File: config.mk
export PLATFORM = ihp-sg13g2
export DESIGN_NAME = axi4_lite_master
export DESIGN_NICKNAME = d
export VERILOG_FILES = /design/src/rtl/axi4_lite_pkg.sv /design/src/rtl/axi4_lite_master.sv
export SDC_FILE = /design/constraint.sdc
export NUM_CORES = 1
export LEC_CHECK = 0
export ABC_AREA = 1
export BUFFER_PORTS_ARGS = -buffer_cell sg13g2_buf_4
export CORE_AREA = 20 20 135 149
export DETAILED_ROUTE_END_ITERATION = 8
export DIE_AREA = 0 0 155 169
export PLACE_DENSITY_LB_ADDON = 0.3
export SETUP_SLACK_MARGIN = 0.02
export SYNTH_ARGS = -nofsm -noshare
export SYNTH_HDL_FRONTEND = slang
export SYNTH_SLANG_ARGS = --single-unit
File: constraint.sdc
create_clock -name clk -period 1.3 [get_ports clk]
set_clock_uncertainty 0.1 [all_clocks]
set_input_delay 0.065 -clock clk [delete_from_list [all_inputs] [get_ports clk]]
set_output_delay 0.065 -clock clk [all_outputs]
set_load 0.1 [all_outputs]
File: src/rtl/axi4_lite_pkg.sv
// Shared AXI4-Lite definitions: response codes, master state encoding and
// default bus widths.
package axi4_lite_pkg;

  localparam int ADDR_W_DEF = 8;
  localparam int DATA_W_DEF = 32;

  localparam logic [1:0] RESP_OKAY   = 2'b00;
  localparam logic [1:0] RESP_EXOKAY = 2'b01;
  localparam logic [1:0] RESP_SLVERR = 2'b10;
  localparam logic [1:0] RESP_DECERR = 2'b11;

  typedef enum logic [2:0] {
    IDLE    = 3'd0,
    RD_ADDR = 3'd1,
    RD_DATA = 3'd2,
    WR_ADDR = 3'd3,
    WR_DATA = 3'd4,
    WR_RESP = 3'd5,
    RSP     = 3'd6
  } state_t;

endpackage

File: src/rtl/axi4_lite_master.sv
// Command-driven AXI4-Lite master: one read or write at a time, with AW
// issued before W, and the slave response returned on a valid/ready port.
module axi4_lite_master
  import axi4_lite_pkg::*;
#(
  parameter int ADDR_W = ADDR_W_DEF,
  parameter int DATA_W = DATA_W_DEF
) (
  input  logic                clk,
  input  logic                rst,

  input  logic                cmd_valid,
  output logic                cmd_ready,
  input  logic                cmd_write,
  input  logic [ADDR_W-1:0]   cmd_addr,
  input  logic [DATA_W-1:0]   cmd_wdata,

  output logic                rsp_valid,
  input  logic                rsp_ready,
  output logic                rsp_write,
  output logic [DATA_W-1:0]   rsp_rdata,
  output logic [1:0]          rsp_resp,

  output logic                ARVALID,
  input  logic                ARREADY,
  output logic [ADDR_W-1:0]   ARADDR,
  input  logic                RVALID,
  output logic                RREADY,
  input  logic [DATA_W-1:0]   RDATA,
  input  logic [1:0]          RRESP,

  output logic                AWVALID,
  input  logic                AWREADY,
  output logic [ADDR_W-1:0]   AWADDR,
  output logic                WVALID,
  input  logic                WREADY,
  output logic [DATA_W-1:0]   WDATA,
  output logic [DATA_W/8-1:0] WSTRB,
  input  logic                BVALID,
  output logic                BREADY,
  input  logic [1:0]          BRESP
);

  state_t              state;
  state_t              state_next;

  logic [ADDR_W-1:0]   addr_q;
  logic [DATA_W-1:0]   wdata_q;
  logic [DATA_W-1:0]   rdata_q;
  logic                write_q;
  logic [1:0]          resp_q;

  always_ff @(posedge clk) begin
    if (rst) state <= IDLE;
    else     state <= state_next;
  end

  always_comb begin
    state_next = state;
    case (state)
      IDLE:    if (cmd_valid) state_next = cmd_write ? WR_ADDR : RD_ADDR;
      RD_ADDR: if (ARREADY)   state_next = RD_DATA;
      RD_DATA: if (RVALID)    state_next = RSP;
      WR_ADDR: if (AWREADY)   state_next = WR_DATA;
      WR_DATA: if (WREADY)    state_next = WR_RESP;
      WR_RESP: if (BVALID)    state_next = RSP;
      RSP:     if (rsp_ready) state_next = IDLE;
      default:                state_next = IDLE;
    endcase
  end

  // Command and response registers; RVALID/BVALID only sampled in their own states.
  always_ff @(posedge clk) begin
    if (rst) begin
      addr_q  <= '0;
      wdata_q <= '0;
      write_q <= 1'b0;
      rdata_q <= '0;
      resp_q  <= RESP_OKAY;
    end else begin
      case (state)
        IDLE: if (cmd_valid) begin
          addr_q  <= cmd_addr;
          wdata_q <= cmd_wdata;
          write_q <= cmd_write;
        end
        RD_DATA: if (RVALID) begin
          rdata_q <= RDATA;
          resp_q  <= RRESP;
        end
        WR_RESP: if (BVALID) begin
          rdata_q <= '0;
          resp_q  <= BRESP;
        end
        default: ;
      endcase
    end
  end

  always_comb begin
    cmd_ready = 1'b0;
    rsp_valid = 1'b0;
    ARVALID   = 1'b0;
    RREADY    = 1'b0;
    AWVALID   = 1'b0;
    WVALID    = 1'b0;
    BREADY    = 1'b0;
    case (state)
      IDLE:    cmd_ready = 1'b1;
      RD_ADDR: ARVALID   = 1'b1;
      RD_DATA: RREADY    = 1'b1;
      WR_ADDR: AWVALID   = 1'b1;
      WR_DATA: WVALID    = 1'b1;
      WR_RESP: BREADY    = 1'b1;
      RSP:     rsp_valid = 1'b1;
      default: ;
    endcase
  end

  assign ARADDR    = addr_q;
  assign AWADDR    = addr_q;
  assign WDATA     = wdata_q;
  assign WSTRB     = '1;
  assign rsp_write = write_q;
  assign rsp_rdata = rdata_q;
  assign rsp_resp  = resp_q;

endmodule

# == Word-level counts from Yosys, hierarchy flattened ==
# Cells that the tools add are included.
# op_classes
add_sub_neg,0
mul,0
div_mod_pow,0
order_cmp,0
eq_ne,13
shifts,0
muxes,22
n_bitwise,0
reduce_logical,5
# op_table
operator,count
$mux 32,2
$pmux 32 s2,1
$mux 3,7
$pmux 3 s7,1
$ne 2x2->1 const B,7
$eq 3x3->1 const B,3
$mux 1,7
$reduce_and 7->1,1
$eq 3x2->1 const B,2
$mux 2,3
$pmux 2 s2,1
$eq 3x1->1 const B,1
$logic_not 3->1,1
$reduce_and 3->1,1
$reduce_and 2->1,1
$reduce_bool 2->1,1
# word_totals
ff_bits,78
latchBits,0
mem_bits_rw,0
romBits,0
input_bits,86
output_inout_bits,94
mem_count,0

# == Depth between registers and ports, before layout ==
# Gate-level depths: netlist of the first run.
# logic_depth
depth_word,3
depth_mapped,10
mapped_depth_nobuf,9

# == Worst setup path after synthesis of the first run ==
# Ideal clock, no wire load.
# synth_timing
path_kind,reg-to-reg
start,register state[0]
end,register state[2]
setup_ns,0.121
arrival_time_ns,1.723
setup_slack_ns,-0.643
path_stages_with_launch,9
path_buffers,1
cell_sequence,dfrbpq_1 buf_8 inv_2 nor3_1 nand2_1 nor2b_1 nand3_1 nand2_1 nor2_1
# synth_via
elab_chain_len,3
word_cells_on_any_way,16
# synth_rtl
element,line,text
"start, declared",axi4_lite_master.sv:44,state_t state;
"start signal, assigned",axi4_lite_master.sv:55,else state <= state_next;
"$eq 3x3->1, or another cell as far along",axi4_lite_master.sv:60,case (state)
$ne 2x2->1 (no source line),--,
$reduce_and 7->1 (no source line),--,
# Several ways; a longest one is shown, not always the timed one.
# A chain may end at the register's enable or synchronous reset.

# == Final worst setup path of the first run ==
# layout_timing
start,register state[1]
end,register rdata_q[19] (netlist: rsp_rdata[19])
# layout_via
elab_chain_len,3
word_cells_on_any_way,7
# layout_rtl
element,line,text
$eq 3x3->1 or $eq 3x2->1 (tied branches),axi4_lite_master.sv:81,case (state)
$ne 2x2->1 (no source line) or $reduce_bool 2->1 (tied branches),--,
$reduce_and 3->1 (no source line),--,
"end signal, assigned",axi4_lite_master.sv:78,rdata_q <= '0;
"end signal, assigned",axi4_lite_master.sv:88,rdata_q <= RDATA;
"end signal, assigned",axi4_lite_master.sv:92,rdata_q <= '0;
"end, declared",axi4_lite_master.sv:49,logic [DATA_W-1:0] rdata_q;
# Several ways; a longest one is shown, not always the timed one.

==> results of run 1 <==
==> path summary, 6_finish.rpt <==
check / from / end / slack [ps] / depth (start not counted)
worst max register to register: state[1]$_SDFFE_PP0P_ / rsp_rdata[19]$_SDFFE_PP0P_ / 30 / 10
worst min register to register: WDATA[17]$_SDFFE_PP0P_ / WDATA[17]$_SDFFE_PP0P_ / 190 / 2
worst max-delay path: state[1]$_SDFFE_PP0P_ / rsp_rdata[19]$_SDFFE_PP0P_ / 30 / 10
worst min-delay path: AWREADY / state[1]$_SDFFE_PP0P_ / 40 / 7
==> power groups by stage <==
stage          registers, mW  logic [mW]  clock network, mW
6_report                4.71        6.87               1.58
5_1_grt                 4.76        7.13               1.71
4_1_cts                 4.67        6.35               1.58
3_5_place_dp            4.69        6.14                  0
3_3_place_gp            4.67        6.05                  0
2_1_floorplan           7.10        2.26                  0
==> per-stage QoR <==
step                      hold WS (ps)  cells
final                             35.2    788
after global routing              58.3    788
after CTS                         18.1    786
after detailed placement           162    685
after global placement             150    685
after floorplan                   85.7    499
==> placed cells by master (no fill, tap or decap), drive strengths merged <==
| cell type | n |
|---|---|
| inv | 60 |
| a21oi | 77 |
| nand3 | 10 |
| nor2b | 6 |
| nor3 | 37 |
| nor2 | 51 |
| nand2 | 17 |
| o21ai | 42 |
| tiehi | 82 |
| dlygate4sd3 | 79 |
| dfrbpq | 78 |
| buf | 249 |
==> critical path: cells and delay by family (launching register included) <==
family,cells,cell delay [ps]
buffers and inverters,5,390
AND/OR/NAND/NOR,4,390
flip-flops,1,200
AO/OA/AOI/OAI,1,50
==> repair_timing <==
action                                  in CTS  in global routing
cloned                                       0                  0
endpoints found under the hold margin       75                  0
pin swaps                                    1                 10
endpoints found under the setup margin       7                 60
hold buffers                                79                  0
resized for setup                           13                 45
setup buffers                                3                  2
==> routing by layer <==
layer	up-vias	part of all wire, %
Metal5	-	0.030
Metal4	2	5.2
Metal2	1984	57
Metal3	180	38
Metal1	2076	-
==> cell type report <==
type	count	share of cell area (%)
tie cells	82	4.85
flip-flops and latches	78	31.2
clock buffers	17	3.19
clock inverters	2	0.0887
inverters	58	3.00
multi-input cells	240	20.0
repair buffers	311	37.7
==> flip-flops by register name, indices dropped and copies added (netlist names) <==
register   cells
WDATA         32
rsp_rdata     32
ARADDR         8
state          3
rsp_resp       2
rsp_write      1
==> kinds of logic (layout without fill, tap and decap cells) <==
group                  count (synthesis)  in the layout
AO/OA/AOI/OAI                        119            119
buffers and inverters                 99            388
flip-flops                            78             78
other                                  1             82
AND/OR/NAND/NOR                      121            121
==> synthesized netlist by cell type, drive strengths merged <==
cell / instances / area [sq um]
dfrbpq: 78 / 3820
a21oi: 77 / 699
inv: 58 / 332
nor2: 51 / 483
o21ai: 42 / 381
buf: 41 / 539
nor3: 37 / 553
nand2: 17 / 127
nand3: 10 / 90.7
nor2b: 6 / 54.4
tiehi: 1 / 7.26
==> key figures, run 1 <==
Route
  • First-pass DRT Iterations: 4
  • Via Count: 4242
  • DRC: 0
  • WL Metal3: 8720 microns
  • Via/cell ratio: 5.38
  • WL final: 23000 microns
  • Wirelength per Cell: 29.2 microns
  • DR iter-0 viols: 251
  • Metal2 WL: 13100 microns
  • Metal4 WL post-DR: 1200 microns
  • Antenna-violating nets left: 0

Cells and area
  • Seq. cell area: 3820 sq um
  • Final layout net count: 874
  • Synth-to-layout area growth: 73.1%
  • Filler instances: 424
  • Ant. Diodes: 0
  • Final Cell Area: 12300 sq um
  • Utilization after layout: 85.7%
  • Multi-input combinational cell area: 2460 sq um
  • Share of layout cells above drive strength 1: 39.2%

Timing
  • Worst-margin pin slew: 267 ps
  • Final setup fails: 0
  • Final WS setup: 25.6 ps
  • Minimum clock period: 1270 ps
  • Max-fanout violation count: 1
  • Final Cycle Share: 98.0%
  • Fmax achieved: 785 MHz
  • Slew HR: 89.3%
  • Setup_tns: 0 ps
  • RSZ-0062 raised after global routing: true
  • Hold Vio Cnt, Final: 0
  • Max-slew violation count: 0

Placement
  • Dpl ws: 23.2 ps
  • Post-detail-place hpwl: 14300 microns
  • DP Area: 10200 sq um
  • RD Place Congestion: 0.604
  • Buffers on Ports: 175

Floorplanning
  • Die ar.: 26200 sq um
  • Core box area: 14300 sq um
  • Placement Rows: 33
  • Die Width: 155 microns
  • Io pins: 180
  • Chip height: 169 microns
  • Tap Cells: 0
  • Initial core utilization: 49.5%

Clock tree
  • Clk sinks: 78
  • CTS Buf Count: 17
  • CTS tree: done
  • Deepest clock path buffer count: 2
  • Worst-path clk slew: 40 ps
  • Skew-Pair Late Insertion Delay: 340 ps
  • Root buf cell: buf_4
  • H-tree levels: 4

Synthesis
  • Simple-gate share of the synthesized area: 18.5%
  • Register area share after synthesis: 53.9%
  • Cells after Synth: 418
  • Main combinational cell family by area after synthesis: simple AND/OR/NAND/NOR gates
  • Complex-gate fraction of the synthesized area: 15.2%
  • Cell area after synthesis: 7090 sq um
  • Yosys cell types: 20
  • #FFs+latches synth: 78
  • XOR/XNOR Fraction of Synth Area: 0%
  • Mux cell area share after synthesis: 0%
  • Yosys warnings: 1
  • Syn Area/Cell: 17.0 sq um

Outcome
  • Status: finished, violations left
  • Violations in the final reports: fanout limit

Worst setup path
  • WS Path Type: flop to flop
  • CP arrival: 1360 ps
  • Critical path, cell by cell: inv_2 > nand3_1 > buf_2 > o21ai_1 > nand2_2 > buf_8 > inv_16 > buf_8 > nor2_2 > nor3_2
  • Most frequent CP cell: buf_8
  • Slowest-stage cell, CP: dfrbpq_2
  • CP peak stage delay: 200 ps
  • Critical Path RT: 1390 ps
  • Critical Path Sink Type: flop
  • Worst Setup Start Kind: flop
  • Crit Path Max Fanout: 7

Global route
  • Largest net degree at the start of global routing: 17
  • Global routing's busiest layer: Metal2
  • Number of global-route vias before repair: 4232
  • GRT Residual Overflow: 0
  • Antenna violations before repair: 0
  • GRT Total Usage: 11.0%
  • Routing usage on Metal2: 30.5%
  • GR Util Metal4: 0.669%
  • First-pass GRT wire length: 31400 microns
  • Metal3 Resource Use GR: 15.0%

Power
  • Overall power: 13.2 mW
  • Seq pwr share: 35.8%
  • NetSw: 5.76 mW
  • Clk pwr share: 12.0%
  • Switch share: 43.7%
  • Power Dens Cells: 1070 nW/um^2
  • Cell Int Power: 7.41 mW
  • Leakage: 280 nW
  • VDD IR max: 11.3 mV
  • Comb pwr share: 52.2%

Min path
  • HP Class: input pin to flop

Run
  • MaxCap Viol Count: 0
Note: power is estimated with default switching activity, not from simulation.
==> run 2, diff against run 1 <==
Settings changed: ABC_AREA 1 to default, CORE_AREA 20 20 135 149 to 20 20 177 196, DIE_AREA 0 0 155 169 to 0 0 197 216.
==> run 2 against run 1 <==
Effect of this change:
- the flow still finishes with violations (fanout limit)
- final area decreased by 1.5%
- critical path depth decreased by 6
- sequential power decreased by 14%
- critical path type is now flop to output port
==> key figures, run 2 <==
Outcome
  • Status: finished, violations left (unchanged)
  • Violations in the final reports: fanout limit (unchanged)

Worst setup path
  • Critical Path Sink: AWVALID (was rsp_rdata[19]$_SDFFE_PP0P_)
  • Critical Path Sink Type: output port (was flop)
  • Critical Path RT: 1130 ps (was 1390 ps)
  • Crit Path Max Fanout: 8 (was 7)
  • WS Path Type: flop to output port (was flop to flop)
  • Critical path, cell by cell: nor2b_2 > buf_2 > and2_1 > buf_8 (was inv_2 > nand3_1 > buf_2 > o21ai_1 > nand2_2 > buf_8 > inv_16 > buf_8 > nor2_2 > nor3_2)
  • CP peak stage delay: 210 ps (was 200 ps)
  • R2R cell count: 7 (was 10)
  • Critical path depth: 4 (was 10)
  • CP arrival: 1060 ps (was 1360 ps)
  • FF-to-FF End: rsp_rdata[23]$_SDFFE_PP0P_ (was rsp_rdata[19]$_SDFFE_PP0P_)
  • Top delay family on crit path: simple AND/OR/NAND/NOR gates (was buffers and inverters)
  • FF-to-FF Start: state[1]$_SDFFE_PP0P_ (unchanged)
  • Worst Path Buf+Inv: 2 (was 5)
  • R2R Setup Slk: 100 ps (was 30 ps)
  • Worst Setup SP: state[1]$_SDFFE_PP0P_ (unchanged)
  • Slowest-stage cell, CP: dfrbpq_2 (unchanged)
  • Worst Setup Start Kind: flop (unchanged)

Cells and area
  • Final layout net count: 845 (was 874)
  • Ant. Diodes: 0 (unchanged)
  • Most common cell after layout, fill and taps aside: buf_4 (unchanged)
  • Utilization after layout: 45.4% (was 85.7%)
  • Most frequent cells in the layout: buf_4, nand2_1, tiehi (was buf_4, tiehi, dlygate4sd3_1)
  • Non-filler cells, final: 772 (was 788)
  • Share of layout cells above drive strength 1: 32.3% (was 39.2%)
  • Synth-to-layout area growth: 81.0% (was 73.1%)

Clock tree
  • CTS Buf Count: 17 (unchanged)
  • H-tree levels: 4 (unchanged)
  • Worst-path clk slew: 30 ps (was 40 ps)
  • Deepest clock path buffer count: 2 (unchanged)
  • Root buf cell: buf_8 (was buf_4)
  • Skew-Pair Late Insertion Delay: 300 ps (was 340 ps)
  • CTS tree: done (unchanged)
  • Clk sinks: 78 (unchanged)

Floorplanning
  • Chip height: 216 microns (was 169 microns)
  • Tap Cells: 0 (unchanged)
  • Core box area: 26600 sq um (was 14300 sq um)
  • Initial core utilization: 25.1% (was 49.5%)
  • Die Width: 197 microns (was 155 microns)
  • Die ar.: 42600 sq um (was 26200 sq um)
  • Io pins: 180 (unchanged)
  • Placement Rows: 45 (was 33)

Global route
  • GRT Total Usage: 6.15% (was 11.0%)
  • Number of global-route vias before repair: 4094 (was 4232)
  • Antenna violations before repair: 0 (unchanged)
  • First-pass GRT wire length: 29300 microns (was 31400 microns)
  • GRT Residual Overflow: 0 (unchanged)
  • Largest net degree at the start of global routing: 17 (unchanged)

Route
  • First-pass DRT Iterations: 4 (unchanged)
  • Wirelength per Cell: 24.9 microns (was 29.2 microns)
  • Via Count: 3748 (was 4242)
  • DRC: 0 (unchanged)
  • DR iter-0 viols: 177 (was 251)
  • Via/cell ratio: 4.85 (was 5.38)
  • WL final: 19200 microns (was 23000 microns)
  • Antenna-violating nets left: 0 (unchanged)

Placement
  • Cell total after placement: 658 (was 685)
  • Dpl ws: 59.4 ps (was 23.2 ps)
  • RD Place Congestion: 0.566 (was 0.604)
  • Buffers on Ports: 175 (unchanged)
  • Post-detail-place hpwl: 15100 microns (was 14300 microns)

Synthesis
  • Cell area after synthesis: 6670 sq um (was 7090 sq um)
  • Yosys warnings: 1 (unchanged)
  • Synth area leader: dfrbpq_1 (unchanged)
  • Syn Area/Cell: 16.8 sq um (was 17.0 sq um)
  • #FFs+latches synth: 78 (unchanged)
  • Cells after Synth: 397 (was 418)
  • Synth Flop Type: dfrbpq_1 (unchanged)
  • Yosys cell types: 30 (was 20)
  • Count leader, synth: nand2_1 (was dfrbpq_1)
  • Register area share after synthesis: 57.3% (was 53.9%)
  • Top cell type's share of synthesized area: 57.3% (was 53.9%)
  • Synth area leaders: dfrbpq_1, nand2_1, a21oi_1 (was dfrbpq_1, a21oi_1, nor3_2)
  • Commonest cells in the netlist: nand2_1, dfrbpq_1, a21oi_1 (was dfrbpq_1, a21oi_1, inv_1)

Timing
  • RSZ-0062 raised after global routing: true (unchanged)
  • Fmax achieved: 818 MHz (was 785 MHz)
  • Minimum clock period: 1220 ps (was 1270 ps)
  • Worst-margin pin slew: 196 ps (was 267 ps)
  • Final setup fails: 0 (unchanged)
  • Hold Vio Cnt, Final: 0 (unchanged)
  • Final Cycle Share: 94.1% (was 98.0%)
  • Slew HR: 92.2% (was 89.3%)
  • Final WS setup: 76.9 ps (was 25.6 ps)
  • Max-slew violation count: 0 (unchanged)
  • Max-fanout violation count: 1 (unchanged)

Power
  • VDD IR max: 7.75 mV (was 11.3 mV)
  • Power Dens Cells: 913 nW/um^2 (was 1070 nW/um^2)
  • Comb pwr share: 37.9% (was 52.2%)
  • Leakage: 1020 nW (was 280 nW)
  • Clk pwr share: 25.4% (was 12.0%)
  • Cell Int Power: 7.17 mW (was 7.41 mW)
  • Seq pwr share: 36.7% (was 35.8%)
  • Switch share: 35.0% (was 43.7%)
  • NetSw: 3.86 mW (was 5.76 mW)

Min path
  • HP Class: input pin to flop (unchanged)
  • Cells on Worst Hold Path: 5 (was 7)

Run
  • MaxCap Viol Count: 0 (unchanged)
==> run 2: worst min-delay path by stage <==
stage | to | from | slack [ps]
2_1_floorplan | ARADDR[0]$_SDFFE_PP0P_ | cmd_addr[0] | 70
3_3_place_gp | WDATA[6]$_SDFFE_PP0P_ | cmd_wdata[6] | 130
3_5_place_dp | WDATA[6]$_SDFFE_PP0P_ | cmd_wdata[6] | 140
4_1_cts | state[2]$_SDFFE_PP0P_ | rsp_ready | 10
5_1_grt | state[2]$_SDFFE_PP0P_ | rsp_ready | 20
6_report | state[2]$_SDFFE_PP0P_ | rsp_ready | 30
==> run 2: timing repair <==
item / in CTS / in global routing
hold buffers: 80 / 0
hold endpoints to repair: 77 / 0
setup endpoints to repair: 1 / 48
pin swaps: 0 / 3
setup buffers: 0 / 2
gates resized for setup: 2 / 12
==> run 2: power by group through the flow <==
stage               clock network (mW)  logic (mW)  registers [mW]
CTS                               2.88        4.13            4.06
global placement                     0        3.93            4.07
floorplan                            0        1.75            5.34
detailed placement                   0        3.96            4.09
finish                            2.80        4.18            4.05
global route                      2.98        4.40            4.09
==> run 2: worst min-delay path: cells and delay by family <==
family | cells | cell delay [ps]
AOI/OAI and AO/OA | 2 | 120
buffers and inverters | 1 | 60
and+or+nand+nor | 2 | 120
==> run 2: kinds of logic after synthesis <==
| kind of cell | synth area share (%) |
|---|---|
| and+or+nand+nor | 22.7 |
| AOI/OAI and AO/OA | 11.3 |
| DFF | 57.3 |
| buffers and inverters | 7.86 |
| muxes | 0.816 |
| other | 0.109 |
==> run 2: routing by layer <==
metal   routed length (microns)  GRT usage, %
Metal5                        0             0
Metal4                       85             0
Metal3                     7770          8.79
Metal2                    11400          16.7
==> run 2: cell type report <==
cell class / instances / area (sq um)
clock buffers: 30 / 844
clock inverters: 2 / 10.9
fillers: 1550 / 14500
inverters: 5 / 34.5
multi-input cells: 265 / 2400
flip-flops and latches: 78 / 3830
tie cells: 82 / 595
repair buffers: 310 / 4370
==> run 2: stage by stage <==
stage / instance area (sq um) / power, mW / setup TNS [ps] / hold WS [ps]
2_1_floorplan: 7490 / 7.09 / -10510 / 70.8
3_3_place_gp: 9850 / 7.99 / 0 / 133
3_5_place_dp: 9850 / 8.04 / 0 / 135
4_1_cts: 12000 / 11.1 / 0 / 14.3
5_1_grt: 12100 / 11.5 / -0.894 / 21.6
6_report: 12100 / 11.0 / 0 / 32.5
